===== config.mk =====
export PLATFORM = asap7
export DESIGN_NAME = pack_i64_stream
export DESIGN_NICKNAME = d
export VERILOG_FILES = /design/src/rtl/pack_i64_stream.sv
export SDC_FILE = /design/constraint.sdc
export NUM_CORES = 1
export LEC_CHECK = 0
export ABC_AREA = 1
export ABC_CLOCK_PERIOD_IN_PS = 255
export BUFFER_PORTS_ARGS = -buffer_cell BUFx4_ASAP7_75t_R
export CORE_MARGIN = 3
export CORE_UTILIZATION = 56
export CORNER = BC
export DETAILED_ROUTE_END_ITERATION = 8
export PLACE_DENSITY = 0.88
export SYNTH_ARGS = -nofsm -noshare
export SYNTH_HDL_FRONTEND = slang
export SYNTH_SLANG_ARGS = --single-unit

===== constraint.sdc =====
# times in ps, capacitances in fF
create_clock -name clk -period 255 [get_ports clk]
set_input_delay 25.5 -clock clk [delete_from_list [all_inputs] [get_ports clk]]
set_output_delay 25.5 -clock clk [all_outputs]
set_load 3 [all_outputs]

===== src/rtl/pack_i64_stream.sv =====
// LEB128 stream encoder. It accepts one 64-bit value per handshake and emits
// the encoding one byte per cycle, low group first. Bit 7 of each byte is the
// continuation flag. SIGNED selects sLEB128 (1) or unsigned LEB128 (0).
module pack_i64_stream #(
  parameter bit SIGNED = 1'b1
) (
  input  logic        clk,
  input  logic        rst_n,
  input  logic        i_valid,
  output logic        i_ready,
  input  logic [63:0] i_data,
  output logic        o_valid,
  input  logic        o_ready,
  output logic [7:0]  o_data,
  output logic        o_last,
  output logic [3:0]  o_idx,
  output logic [3:0]  o_len
);

  typedef enum logic {IDLE, EMIT} state_t;

  state_t      state, state_nxt;
  logic [63:0] sr;
  logic [63:0] rem;
  logic [6:0]  grp;
  logic [3:0]  idx, len, len_calc;
  logic        last, emit, done, accept;

  // Byte count is the smallest k for which the value fits in 7*k bits.
  // Signed: every bit from 7k-1 upward must copy the sign bit.
  // Unsigned: every bit from 7k upward must be zero.
  function automatic logic [3:0] calc_len(input logic [63:0] v);
    logic [3:0]  n;
    logic [63:0] hi;
    n = 4'd10;
    for (int k = 9; k >= 1; k--) begin
      if (SIGNED) begin
        hi = $signed(v) >>> (7 * k - 1);
        if (hi == '0 || hi == '1) n = 4'(k);
      end else begin
        hi = v >> (7 * k);
        if (hi == '0) n = 4'(k);
      end
    end
    return n;
  endfunction

  assign grp      = sr[6:0];
  assign len_calc = calc_len(i_data);
  assign emit     = (state == EMIT);
  assign done     = emit & o_ready & last;
  // A value can be taken in the cycle that the previous value's last byte
  // leaves, so consecutive values stream with no gap.
  assign i_ready  = ~emit | done;
  assign accept   = i_valid & i_ready;

  // Form the current group and decide whether it terminates the value.
  always_comb begin
    rem  = '0;
    last = 1'b0;
    if (SIGNED) begin
      rem  = $signed(sr) >>> 7;
      last = (rem == '0 && !grp[6]) || (rem == '1 && grp[6]);
    end else begin
      rem  = sr >> 7;
      last = (rem == '0);
    end
    // Ten groups cover 70 bits. Index 9 must therefore close the value.
    if (idx == 4'd9) last = 1'b1;
  end

  // FSM next state.
  always_comb begin
    state_nxt = state;
    case (state)
      IDLE:    if (accept) state_nxt = EMIT;
      EMIT:    if (done)   state_nxt = accept ? EMIT : IDLE;
      default: state_nxt = IDLE;
    endcase
  end

  // State register.
  always_ff @(posedge clk or negedge rst_n) begin
    if (!rst_n) state <= IDLE;
    else        state <= state_nxt;
  end

  // Datapath. Load the value on accept and shift one group per handshake.
  always_ff @(posedge clk or negedge rst_n) begin
    if (!rst_n) begin
      sr  <= '0;
      idx <= '0;
      len <= '0;
    end else if (accept) begin
      sr  <= i_data;
      idx <= '0;
      len <= len_calc;
    end else if (emit && o_ready && !last) begin
      sr  <= rem;
      idx <= idx + 4'd1;
    end
  end

  assign o_valid = emit;
  assign o_data  = emit ? {~last, grp} : 8'h00;
  assign o_last  = emit & last;
  assign o_idx   = emit ? idx : 4'd0;
  assign o_len   = emit ? len : 4'd0;

endmodule

## After elaboration in Yosys (flattened, before gate mapping)

Index checks and enable logic that the tools add are counted.
W data, S select, Z words.

- Word-level logic and storage cells: 71
- Bits of input ports: 68
- Bits in registers: 73
- Output and inout bits: 19

- Bitwise gates (word level): 7
- Eq/ne operators: 11
- Add/subtract/negate cells: 1
- Muxes and demuxes: 20
- Reductions and logical operators: 27

Operators by type and width:

| operator | count |
|---|---|
| $eq A64 B64 Y1 const B | 10 |
| $logic_not A64 Y1 | 10 |
| $mux W64 | 1 |
| $mux W63 | 1 |
| $mux W4 | 11 |
| $logic_or A1 B1 Y1 | 10 |
| $mux W8 | 1 |
| $add A4 B1 Y4 const B | 1 |
| $and A1 B1 Y1 | 4 |
| $eq A4 B4 Y1 const B | 1 |
| $logic_and A1 B1 Y1 | 4 |
| $mux W2 | 2 |
| $mux W1 | 3 |
| $logic_not A1 Y1 | 2 |
| $not A1 Y1 | 2 |
| $pmux W1 S2 | 1 |
| $reduce_bool A2 Y1 | 1 |
| $or A1 B1 Y1 | 1 |

## Longest topological paths before layout

Gate-level depths: netlist of run 1.

- Word-level depth: 11
- Gate-level depth with buffers: 14
- Mapped depth without buffers: 11

## Least setup slack after synthesis of run 1

No wires, ideal clock.

- Path kind: register to register
- Start: reg sr[13]
- End: reg sr[12]
- Setup time: 15.5 ps
- Data arrival time: 229.4 ps
- Data required time: 239.5 ps
- Period minus slack after synthesis: 244.9 ps
- Slack: 10.1 ps
- Stages on the path, launching flop included: 13
- Cells stage by stage: DFFASRHQNx1 NAND2x1 NOR2x1 AND2x2 NAND2x1 NOR2x1 NAND2x1 AOI21x1 OAI21x1 BUFx6f NAND2x2 BUFx3 OAI21x1

- Word-level cells in the longest chain between the ends: 8

RTL lines:

| item | RTL line | text |
|---|---|---|
| from (decl) | 23 | `logic [63:0] sr;` |
| from (signal assigned) | 95 | `sr <= i_data;` |
| from (signal assigned) | 99 | `sr <= rem;` |
| $eq A64 B64 Y1 or $logic_not A64 Y1 (tied branches) | 63 | `last = (rem == '0 && !grp[6]) \|\| (rem == '1 && grp[6]);` |
| $logic_and A1 B1 Y1 | 63 |  |
| $logic_or A1 B1 Y1 (*) | 63 |  |
| $mux W1 (*) | 69 | `if (idx == 4'd9) last = 1'b1;` |
| $and A1 B1 Y1 | 51 | `assign done = emit & o_ready & last;` |
| $or A1 B1 Y1 | 54 | `assign i_ready = ~emit \| done;` |
| $and A1 B1 Y1 | 55 | `assign accept = i_valid & i_ready;` |
| $mux W64 or $reduce_bool A2 Y1 (tied branches) | - |  |

Mark *: on every way between the ends. The rest lies on a longest branch, timed or not. The select of a mux whose other input is x is not followed.
A chain may end at the register's enable or synchronous reset.

## Final worst setup path of run 1

- Start: reg sr[18]
- End: out o_last

- Word-level cells in the longest chain between the ends: 5

RTL lines:

| item | RTL line | text |
|---|---|---|
| $eq A64 B64 Y1 or $logic_not A64 Y1 (tied branches) | 63 |  |
| $logic_and A1 B1 Y1 | 63 |  |
| $logic_or A1 B1 Y1 (*) | 63 |  |
| $mux W1 (*) | 69 |  |
| $and A1 B1 Y1 (*) | 106 | `assign o_last = emit & last;` |
| to (decl) | 15 | `output logic o_last,` |

Mark *: on every way between the ends. The rest lies on a longest branch, timed or not.

==> flow_metrics.env, run 1 <==
export IMPL_dp_cells=1011
export IMPL_setup_tns_ps=-140
export IMPL_synth_top_area_share_pct=30.5
export IMPL_synth_largest_area_cell="DFFASRHQNx1"
export IMPL_post_drt_wl_per_cell_um=2.23
export IMPL_synth_xor_xnor_area_share_pct=0.176
export IMPL_max_stage_delay_ps=53
export IMPL_first_pass_iters=4
export IMPL_path_class="reg -> out"
export IMPL_skew_ps=3.43
export IMPL_p_leak_uw=0.0672
export IMPL_drc_errors=0
export IMPL_relSlewSlack_pct=51.8
export IMPL_die_height_um=18.7
export IMPL_critPathBufInv=2
export IMPL_synth_simple_gate_area_share_pct=46.6
export IMPL_cts_clk_slew_worst_paths_ps=19
export IMPL_ys_warnings_count=1
export IMPL_grt_total_usage_pct=8.44
export IMPL_finalCritPeriodShare_pct=103
export IMPL_crit_required_ps=230
export IMPL_clock_sinks=73
export IMPL_hold_class="in -> reg"
export IMPL_drtAntennaViolNets=0
export IMPL_crit_chain="NAND2x1 -> NOR2x1 -> NAND2x1 -> NOR2x1 -> NAND2x1 -> OAI21x1 -> BUFx3 -> NOR2x2 -> NOR2x1 -> BUFx6f"
export IMPL_port_buffers=86
export IMPL_synth_seq_cells=73
export IMPL_synth_avg_cell_area_sq_um=0.121
export IMPL_fin_nets=1087
export IMPL_p_total_uw=2680
export IMPL_design_area_sq_um=117
export IMPL_ys_top_cells_by_count="NOR2x1 (178), NAND2x1 (126), DFFASRHQNx1 (73)"
export IMPL_cellPowerDensity_nw_per_um2=22900
export IMPL_fin_ws_ps=-7.64
export IMPL_crit_slowest_cell="DFFASRHQNx1"
export IMPL_n_antenna_cell=0
export IMPL_fmax_mhz=3810
export IMPL_yosysSeqAreaShare_pct=30.5
export IMPL_cap_violations=0
export IMPL_finalHoldViolations=0
export IMPL_synth_main_ff_cell="DFFASRHQNx1"
export IMPL_critPathTopFamily="simple AND/OR/NAND/NOR gates"
export IMPL_finalSetupViolCount=44
export IMPL_drtIter0Drc=98
export IMPL_dp_hpwl_um=1850
export IMPL_yosys_top_cells_area="DFFASRHQNx1 (30%), NOR2x1 (17%), NAND2x1 (12%), AOI21x1 (6.9%), OAI21x1 (4.5%)"
export IMPL_clock_latency_ps=49
export IMPL_grt_max_degree=74
export IMPL_area_growth_syn_to_layout_pct=28.9
export IMPL_dpl_cell_area_sq_um=107
export IMPL_ys_types=26
export IMPL_place_gp_congestion=0.595
export IMPL_netlist_area_sq_um=90.9
export IMPL_whs_ps=5.74
export IMPL_synthArstFlopShare_pct=100
export IMPL_grt_remaining_overflow=0
export IMPL_slew_viol_final=0
export IMPL_cts_buffers_inserted=9
export IMPL_cts_htree_levels=3
export IMPL_start_util_pct=57.7
export IMPL_synth_compound_area_share_pct=16.5
export IMPL_vias_per_cell=7.01
export IMPL_coreArea_sq_um=158
export IMPL_synthAdderAreaFrac_pct=0
export IMPL_die_x_um=18.7
export IMPL_end_kind="primary output"
export IMPL_cts_tree="done"
export IMPL_grt_pass1_wl_um=3780
export IMPL_rsz0062_at_grt="true"
export IMPL_routed_wl_um=2480
export IMPL_start_kind="register"
export IMPL_die_area_sq_um=351
export IMPL_drive_gt1_share_pct=29.3
export IMPL_tightest_slew_ps=154
export IMPL_rows=46
export IMPL_worstPathArrival_ps=237
export IMPL_syn_instance_count=753
export IMPL_violations="setup timing"
export IMPL_num_io_pins=87
export IMPL_stdcell_count=1115
export IMPL_dr_total_vias=7820
export IMPL_crit_path_max_fanout=3
export IMPL_cts_root_buf="BUFx4"
export IMPL_synth_most_common_cell="NOR2x1"
export IMPL_outcome="complete, but fails checks"
export IMPL_clockBufferDepth=2
export IMPL_synth_comb_area_leader="simple AND/OR/NAND/NOR gates"
export IMPL_ir_worst_vdd_v=0.00565
export IMPL_grt_pass1_vias=7002
export IMPL_min_period_ps=263
worst paths after layout:
kind / startpoint / cells after the start / end / slack [ps]
max: sr[18] / 10 / o_last / -8
min: i_data[5] / 4 / sr[5] / 6
max reg2reg: sr[36] / 14 / sr[46] / -7
min reg2reg: sr[5] / 1 / sr[5] / 40
max in group asynchronous: rst_n / 2 / sr[39] / 206
min in group asynchronous: rst_n / 2 / sr[0] / 10
where the power goes:
| part | internal (uW) | switching, uW | total [uW] |
|---|---|---|---|
| sequential | 667 | 235 | 902 |
| combinational | 715 | 738 | 1450 |
| clock | 167 | 159 | 326 |
metal layers:
metal	up-vias	global-route usage (%)	part of all wire, %	wire [um]
M3	643	17.1	49	1220
M5	4	2.12	3.5	86
M7	-	0	0.12	3
M4	73	3.04	16	386
M2	4154	18.6	32	784
M1	2944	-	-	-
M6	2	0	0	0
repair_timing:
item                                    in CTS  in global routing
setup buffers                               30                 10
resized for setup                           13                 15
hold endpoints to repair                    46                  3
hold buffers                                46                  1
endpoints found under the setup margin       3                 70
pin swaps                                   28                  8
cloned                                       0                  2
layout by cell type (no fill, tap or decap):
cell type / Yosys / routed
AOI22x1: 2 / 2
BUFx3: 5 / 63
BUFx2: 22 / 49
AND4x1: 22 / 22
OA21x2: 37 / 37
AND3x2: 0 / 1
INVx4: 0 / 2
NAND3x1: 22 / 22
OR4x1: 38 / 38
BUFx8: 0 / 1
BUFx12f: 0 / 5
AO22x1: 1 / 1
BUFx4: 0 / 93
NOR3x1: 4 / 4
INVx1: 59 / 59
AND2x2: 20 / 20
BUFx4f: 1 / 2
AND3x1: 36 / 35
NOR2x2: 1 / 4
AND2x4: 1 / 1
OAI21x1: 35 / 35
NOR2x1: 178 / 175
XOR2x2: 1 / 1
NAND2x2: 2 / 3
AO21x1: 5 / 5
INVx3: 2 / 1
NAND2x1: 126 / 125
DFFASRHQNx1: 73 / 73
TIEHIx1: 1 / 73
BUFx12: 0 / 2
BUFx6f: 5 / 15
AOI21x1: 54 / 54
cell families (layout without fill, tap and decap cells):
group           after synthesis  count (layout)
compound gates              134             134
xor+xnor                      1               1
buf+inv                      94             292
flops                        73              73
other cells                   1              73
simple gates                450             450
flip-flops by register name, summed over array words and instances, names as in the netlist:
signal / cells
sr: 64
idx: 4
len: 4
o_valid: 1
stage by stage:
step                utilization, %  worst slack [ps]
finish                        74.3             -7.64
global route                  74.3             -16.3
CTS                           73.2             -8.74
detailed placement            67.8              4.27
global placement              67.8              8.48
floorplan                        -              10.1
layout make-up:
class	count	area [sq um]
sequential	73	27.7
tap	92	2.68
clock inverter	1	0.0875
timing repair buffer	216	21.2
fill	750	40.5
multi-input combinational	585	57.8
tie	73	3.19
inverter	61	2.74
clock buffer	14	1.71
worst register-to-register path: cells and delay by family (launching register included):
family | cells | stage delay (ps)
and+or+nand+nor | 7 | 88
buffers and inverters | 3 | 58
DFF | 1 | 57
AOI/OAI and AO/OA | 4 | 47
No activity file was read; power rests on OpenSTA's default activity.
==> inputs of run 2 (changes only) <==
--- a/config.mk
+++ b/config.mk
@@ -7,12 +7,12 @@
 export LEC_CHECK = 0
 export ABC_AREA = 1
 export ABC_CLOCK_PERIOD_IN_PS = 255
-export BUFFER_PORTS_ARGS = -buffer_cell BUFx4_ASAP7_75t_R
 export CORE_MARGIN = 3
 export CORE_UTILIZATION = 56
 export CORNER = BC
 export DETAILED_ROUTE_END_ITERATION = 8
-export PLACE_DENSITY = 0.88
+export DONT_BUFFER_PORTS = 1
+export PLACE_DENSITY = 0.83
 export SYNTH_ARGS = -nofsm -noshare
 export SYNTH_HDL_FRONTEND = slang
 export SYNTH_SLANG_ARGS = --single-unit
==> run 2 against run 1 <==
Net effect: the flow still finishes with violations (setup timing); via count grew 6.7%; register-to-register slack worse by 12 ps; non-clock buffer count rose by 24; design area grew 3.2%; critical path depth up 4; clock power is 4% lower; sequential power grew 0.4%; final cell count up 2.3%; clock skew rose by 0.28 ps; power fell by 1.4%; critical path type is now reg -> reg; largest power group unchanged.
==> flow_metrics.env, run 2 (same netlist as run 1, synthesis figures left out) <==
export IMPL_outcome="complete, but fails checks"
export IMPL_violations="setup timing"
export IMPL_wl_m4_um=553
export IMPL_fin_ws_ps=-19.8
export IMPL_rsz0062_at_grt="true"
export IMPL_cts_htree_levels=3
export IMPL_num_io_pins=87
export IMPL_grt_pass1_wl_um=4010
export IMPL_crit_path_max_fanout=8
export IMPL_grt_max_degree=74
export IMPL_p_total_uw=2640
export IMPL_port_buffers=0
export IMPL_finalSetupViolCount=72
export IMPL_clock_sinks=73
export IMPL_start_kind="register"
export IMPL_fin_nets=1112
export IMPL_drive_gt1_share_pct=34.0
export IMPL_largest_register="sr"
export IMPL_ir_worst_vdd_v=0.00628
export IMPL_cellPowerDensity_nw_per_um2=21900
export IMPL_worstHoldStart="i_data[51]"
export IMPL_r2r_start="sr[40]"
export IMPL_dp_hpwl_um=1840
export IMPL_cts_clk_slew_worst_paths_ps=18
export IMPL_largest_reg_flops=64
export IMPL_n_antenna_cell=0
export IMPL_dr_total_vias=8346
export IMPL_cts_root_buf="BUFx4"
export IMPL_cts_tree="done"
export IMPL_skew_ps=3.70
export IMPL_die_x_um=18.7
export IMPL_reg_top3="sr: 64 flops, idx: 4 flops, len: 4 flops"
export IMPL_whs_ps=0.942
export IMPL_cap_violations=0
export IMPL_grt_pass1_vias=7370
export IMPL_r2r_cells=14
export IMPL_grt_total_usage_pct=9.09
export IMPL_relSlewSlack_pct=9.08
export IMPL_drtAntennaViolNets=0
export IMPL_fill_cells=649
export IMPL_first_pass_iters=4
export IMPL_dp_cells=935
export IMPL_area_growth_syn_to_layout_pct=33.0
export IMPL_die_area_sq_um=351
export IMPL_reg2reg_to="sr[35]"
export IMPL_rows=46
export IMPL_fmax_mhz=3640
export IMPL_routed_wl_um=2870
export IMPL_dr_wl_m3_um=1410
export IMPL_crit_required_ps=290
export IMPL_slew_viol_final=0
export IMPL_tightest_slew_ps=291
export IMPL_finalHoldViolations=0
export IMPL_coreArea_sq_um=158
export IMPL_p_leak_uw=0.0737
export IMPL_finalCritPeriodShare_pct=108
export IMPL_clockBufferDepth=2
export IMPL_worstPathArrival_ps=310
export IMPL_hold_class="in -> reg"
export IMPL_stdcell_count=1141
export IMPL_drtIter0Drc=233
export IMPL_wl_m2_um=782
export IMPL_place_gp_congestion=0.594
export IMPL_final_cell_mix="NOR2x1 (145), BUFx2 (142), NAND2x1 (126)"
export IMPL_drc_errors=0
export IMPL_final_common_cell="NOR2x1"
export IMPL_min_period_ps=275
export IMPL_post_place_ws_ps=1.78
export IMPL_worstHoldPathCells=4
export IMPL_path_class="reg -> reg"
export IMPL_clock_latency_ps=50
export IMPL_r2r_setup_slack_ps=-20
export IMPL_post_drt_wl_per_cell_um=2.51
export IMPL_min_to="sr[51]"
export IMPL_setup_tns_ps=-704
export IMPL_end_kind="register"
export IMPL_vias_per_cell=7.31
export IMPL_grt_remaining_overflow=0
export IMPL_die_height_um=18.7
export IMPL_cts_buffers_inserted=9
export IMPL_start_util_pct=57.7
## run 2: changes by cell type in the layout (fill, tap and decap cells not counted), moves of 3 or more
cell,previous run,this run
BUFx2,49,142
BUFx12f,5,19
NOR2x2,4,34
BUFx6f,15,11
BUFx4,93,9
BUFx3,63,66
NOR2x1,175,145
INVx3,1,4
## run 2: critical path, stage by stage, from the launching register on
cell         delay, ps
DFFASRHQNx1         55
NOR2x1              14
NAND2x1             14
NOR2x1              11
NAND2x1             15
NOR2x1              14
BUFx3               16
AOI21x1             12
AOI21x1             10
OAI21x1             14
BUFx6f              20
BUFx12f             18
BUFx12f             18
NOR2x2               9
AOI21x1              9
## run 2: cell type report
type | count | area [sq um] | share of cell area (%)
tie | 73 | 3.19 | 2.64
sequential | 73 | 27.7 | 22.9
multi-input combinational | 585 | 59.7 | 49.4
timing repair buffer | 240 | 22.9 | 19.0
timing repair inverter | 1 | 0.117 | 0.0965
clock buffer | 12 | 1.44 | 1.19
clock inverter | 4 | 0.306 | 0.253
tap | 92 | 2.68 | 2.22
inverter | 61 | 2.80 | 2.32
## run 2: repair_timing
action / CTS / global route
hold endpoints to repair: 140 / 4
resized for setup: 15 / 79
hold buffers: 138 / 4
setup buffers: 26 / 14
setup endpoints to repair: 11 / 74
pin swaps: 10 / 19
cloned: 3 / 7
## run 2: stage by stage
stage | instance area (sq um) | util [%]
after global placement | 99.1 | 62.9
after floorplan | 94.0 | -
after detailed placement | 99.1 | 62.9
after global routing | 121 | 76.7
final | 121 | 76.7
after CTS | 114 | 72.5
## run 2: per-layer routing
metal / part of all wire (%) / vias to the layer above / GRT usage [%]
M6: 0.070 / 0 / 0
M2: 27 / 4324 / 18.5
M3: 49 / 904 / 18.6
M4: 19 / 119 / 4.41
M7: 0 / - / 0
M1: - / 2995 / -
M5: 4.2 / 4 / 2.62
## run 2: how the worst max path moves through the flow
stage               endpoint  slack [ps]  startpoint
floorplan             sr[12]          10      sr[13]
global placement      sr[37]           4      sr[21]
detailed placement    sr[37]           2      sr[21]
CTS                  i_ready         -10      sr[45]
global route         i_ready         -21      sr[40]
finish                sr[35]         -20      sr[40]
## run 2: power by group
part / switching (uW) / internal [uW]
clock: 168 / 145
sequential: 238 / 668
combinational: 752 / 672
total: 1160 / 1480
==> inputs of run 3 (changes only) <==
--- a/config.mk
+++ b/config.mk
@@ -5,7 +5,6 @@
 export SDC_FILE = /design/constraint.sdc
 export NUM_CORES = 1
 export LEC_CHECK = 0
-export ABC_AREA = 1
 export ABC_CLOCK_PERIOD_IN_PS = 255
 export CORE_MARGIN = 3
 export CORE_UTILIZATION = 56
==> run 3 against run 2 <==
Net effect: the flow still finishes with violations (setup timing); critical path type unchanged; critical path depth decreased by 3; worst setup slack got worse by 15 ps; die area decreased by 19%; sequential cell count unchanged; utilization increased by 4.8 points; final cell count decreased by 27%; wire length decreased by 15%.
==> flow_metrics.env, run 3 <==
export IMPL_outcome="complete, but fails checks"
export IMPL_violations="setup timing"
export IMPL_skew_ps=3.79
export IMPL_synth_compound_area_share_pct=29.6
export IMPL_grt_max_degree=74
export IMPL_drtAntennaViolNets=0
export IMPL_synthAdderAreaFrac_pct=0
export IMPL_coreArea_sq_um=114
export IMPL_cap_violations=0
export IMPL_worstHoldPathCells=3
export IMPL_r2r_setup_slack_ps=-35
export IMPL_finalHoldViolations=0
export IMPL_clock_sinks=73
export IMPL_finalSetupViolCount=75
export IMPL_place_gp_congestion=0.603
export IMPL_synth_simple_gate_area_share_pct=21.1
export IMPL_clock_latency_ps=48
export IMPL_fin_ws_ps=-34.9
export IMPL_synth_avg_cell_area_sq_um=0.143
export IMPL_largest_reg_flops=64
export IMPL_min_period_ps=290
export IMPL_start_util_pct=58.3
export IMPL_die_height_um=16.9
export IMPL_cts_clk_slew_worst_paths_ps=19
export IMPL_slew_viol_final=0
export IMPL_r2r_start="sr[32]"
export IMPL_syn_instance_count=466
export IMPL_ys_top_cells_by_count="DFFASRHQNx1 (73), AO21x1 (65), INVx1 (41)"
export IMPL_drc_errors=0
export IMPL_area_growth_syn_to_layout_pct=39.8
export IMPL_stdcell_count=838
export IMPL_r2r_cells=11
export IMPL_port_buffers=0
export IMPL_ys_warnings_count=1
export IMPL_fill_cells=452
export IMPL_crit_top_cell="BUFx6f"
export IMPL_drive_gt1_share_pct=43.2
export IMPL_path_class="reg -> reg"
export IMPL_utilization_pct=81.5
export IMPL_dp_hpwl_um=1520
export IMPL_final_cell_mix="BUFx2 (131), BUFx3 (73), DFFASRHQNx1 (73), TIEHIx1 (73), AO21x1 (61)"
export IMPL_cts_tree="done"
export IMPL_worstPathArrival_ps=334
export IMPL_crit_path_max_fanout=7
export IMPL_rows=39
export IMPL_fin_nets=823
export IMPL_p_leak_uw=0.0515
export IMPL_n_antenna_cell=0
export IMPL_post_drt_wl_per_cell_um=2.89
export IMPL_dp_cells=660
export IMPL_die_x_um=16.9
export IMPL_final_common_cell="BUFx2"
export IMPL_cts_htree_levels=3
export IMPL_largest_register="sr"
export IMPL_finalCritPeriodShare_pct=114
export IMPL_reg2reg_to="sr[34]"
export IMPL_grt_pass1_wl_um=3430
export IMPL_critPathBufInv=4
export IMPL_critPathTopFamily="simple AND/OR/NAND/NOR gates"
export IMPL_grt_pass1_vias=6121
export IMPL_dr_total_vias=6928
export IMPL_grt_total_usage_pct=9.44
export IMPL_synth_seq_cells=73
export IMPL_ys_types=34
export IMPL_synth_xor_xnor_area_share_pct=0.722
export IMPL_synthArstFlopShare_pct=100
export IMPL_cts_buffers_inserted=9
export IMPL_min_to="sr[14]"
export IMPL_cts_root_buf="BUFx4"
export IMPL_post_place_ws_ps=-16.2
export IMPL_routed_wl_um=2420
export IMPL_p_total_uw=2670
export IMPL_worstHoldStart="i_data[14]"
export IMPL_die_area_sq_um=286
export IMPL_cellPowerDensity_nw_per_um2=28700
export IMPL_reg_top3="sr: 64 flops, idx: 4 flops, len: 4 flops"
export IMPL_ir_worst_vdd_v=0.0137
export IMPL_fmax_mhz=3450
export IMPL_relSlewSlack_pct=19.9
export IMPL_vias_per_cell=8.27
export IMPL_yosys_top_cells_area="DFFASRHQNx1 (42%), AO21x1 (8.5%), AOI211x1 (6.8%), OA21x2 (4.3%), AND4x1 (4.1%)"
export IMPL_synth_most_common_cell="DFFASRHQNx1"
export IMPL_crit_required_ps=299
export IMPL_synth_largest_area_cell="DFFASRHQNx1"
export IMPL_first_pass_iters=6
export IMPL_synth_main_ff_cell="DFFASRHQNx1"
export IMPL_clockBufferDepth=2
export IMPL_hold_class="in -> reg"
export IMPL_crit_slowest_cell="DFFASRHQNx1"
export IMPL_setup_tns_ps=-2146
export IMPL_crit_chain="OR4x1 -> OR5x1 -> OR5x1 -> OAI21x1 -> BUFx6f -> BUFx12f -> BUFx6f -> NOR2x2 -> BUFx6f -> OA211x2 -> AO21x1"
export IMPL_grt_remaining_overflow=0
export IMPL_num_io_pins=87
export IMPL_rsz0062_at_grt="true"
export IMPL_max_stage_delay_ps=47
export IMPL_yosysSeqAreaShare_pct=41.5
export IMPL_tightest_slew_ps=256
export IMPL_end_kind="register"
export IMPL_synth_comb_area_leader="compound AO/OA/AOI/OAI gates"
export IMPL_drtIter0Drc=206
export IMPL_netlist_area_sq_um=66.6
export IMPL_synth_top_area_share_pct=41.5
export IMPL_start_kind="register"
run 3: cell count changes in the layout (fill, tap and decap cells not counted), moves of 15 or more:
cell	previous run	this run
BUFx6f	11	32
INVx1	59	41
AND3x1	34	12
AND2x2	20	5
OAI21x1	35	9
AO21x1	5	61
AOI211x1	0	26
NAND2x1	126	7
OR3x1	0	16
NAND3x1	21	2
AOI21x1	54	1
OA211x2	0	23
NOR2x1	145	24
NOR2x2	34	3
run 3: how the worst max path moves through the flow:
stage / slack [ps] / cells after the start / start / to
6_report: -35 / 11 / sr[32] / sr[34]
2_1_floorplan: 0.3 / 8 / sr[8] / idx[3]
3_5_place_dp: -16 / 9 / sr[15] / sr[15]
3_3_place_gp: -12 / 9 / sr[35] / sr[57]
4_1_cts: -23 / 7 / sr[33] / i_ready
5_1_grt: -37 / 8 / sr[61] / o_data[7]
run 3: metal layers:
layer	global-route usage [%]	vias to the layer above	wire length [um]
M1	-	2272	-
M2	18.3	3534	606
M3	18.8	989	1160
M4	5.29	129	523
M5	3.75	4	137
M6	0	0	1
M7	0	-	0
run 3: layout make-up:
type	instances	area [sq um]	area share [%]
Multi-Input combinational cell	319	34.6	37.2
Sequential cell	73	27.7	29.7
Timing Repair Buffer	238	21.7	23.3
Tie cell	73	3.19	3.43
Tap cell	78	2.27	2.44
Inverter	41	1.79	1.93
Clock buffer	15	1.78	1.91
Clock inverter	1	0.0729	0.0783
run 3: cell families (layout without fill, tap and decap cells):
family	count (synthesis)	count (layout)
AOI/OAI and AO/OA	173	173
and+or+nand+nor	143	143
DFF	73	73
buffers and inverters	73	295
xor gates and xnor gates	3	3
other	1	73
run 3: power by group:
| group | switching, uW | total (uW) | internal (uW) |
|---|---|---|---|
| logic | 642 | 1430 | 785 |
| registers | 176 | 921 | 746 |
| clock network | 155 | 326 | 171 |
run 3: worst register-to-register path: cells and delay by family (launching register included):
| family | cells | stage delay (ps) |
|---|---|---|
| buffers and inverters | 4 | 68 |
| AND/OR/NAND/NOR | 4 | 115 |
| AO/OA/AOI/OAI | 3 | 57 |
| flip-flops | 1 | 47 |
run 3: per-stage QoR:
step | area [sq um] | hold WS (ps)
final | 93.1 | 0.303
after global routing | 93.1 | -0.599
after CTS | 91.5 | 0.120
after detailed placement | 76.7 | 16.5
after global placement | 76.7 | 16.5
after floorplan | 70.2 | 8.60
run 3: what timing repair did:
item                                    CTS  global route
endpoints found under the hold margin   138             2
cloned                                    9             2
gates resized for setup                  49            15
hold buffers                            125             2
pin swaps                                67            24
endpoints found under the setup margin   74            75
setup buffers                            15            12
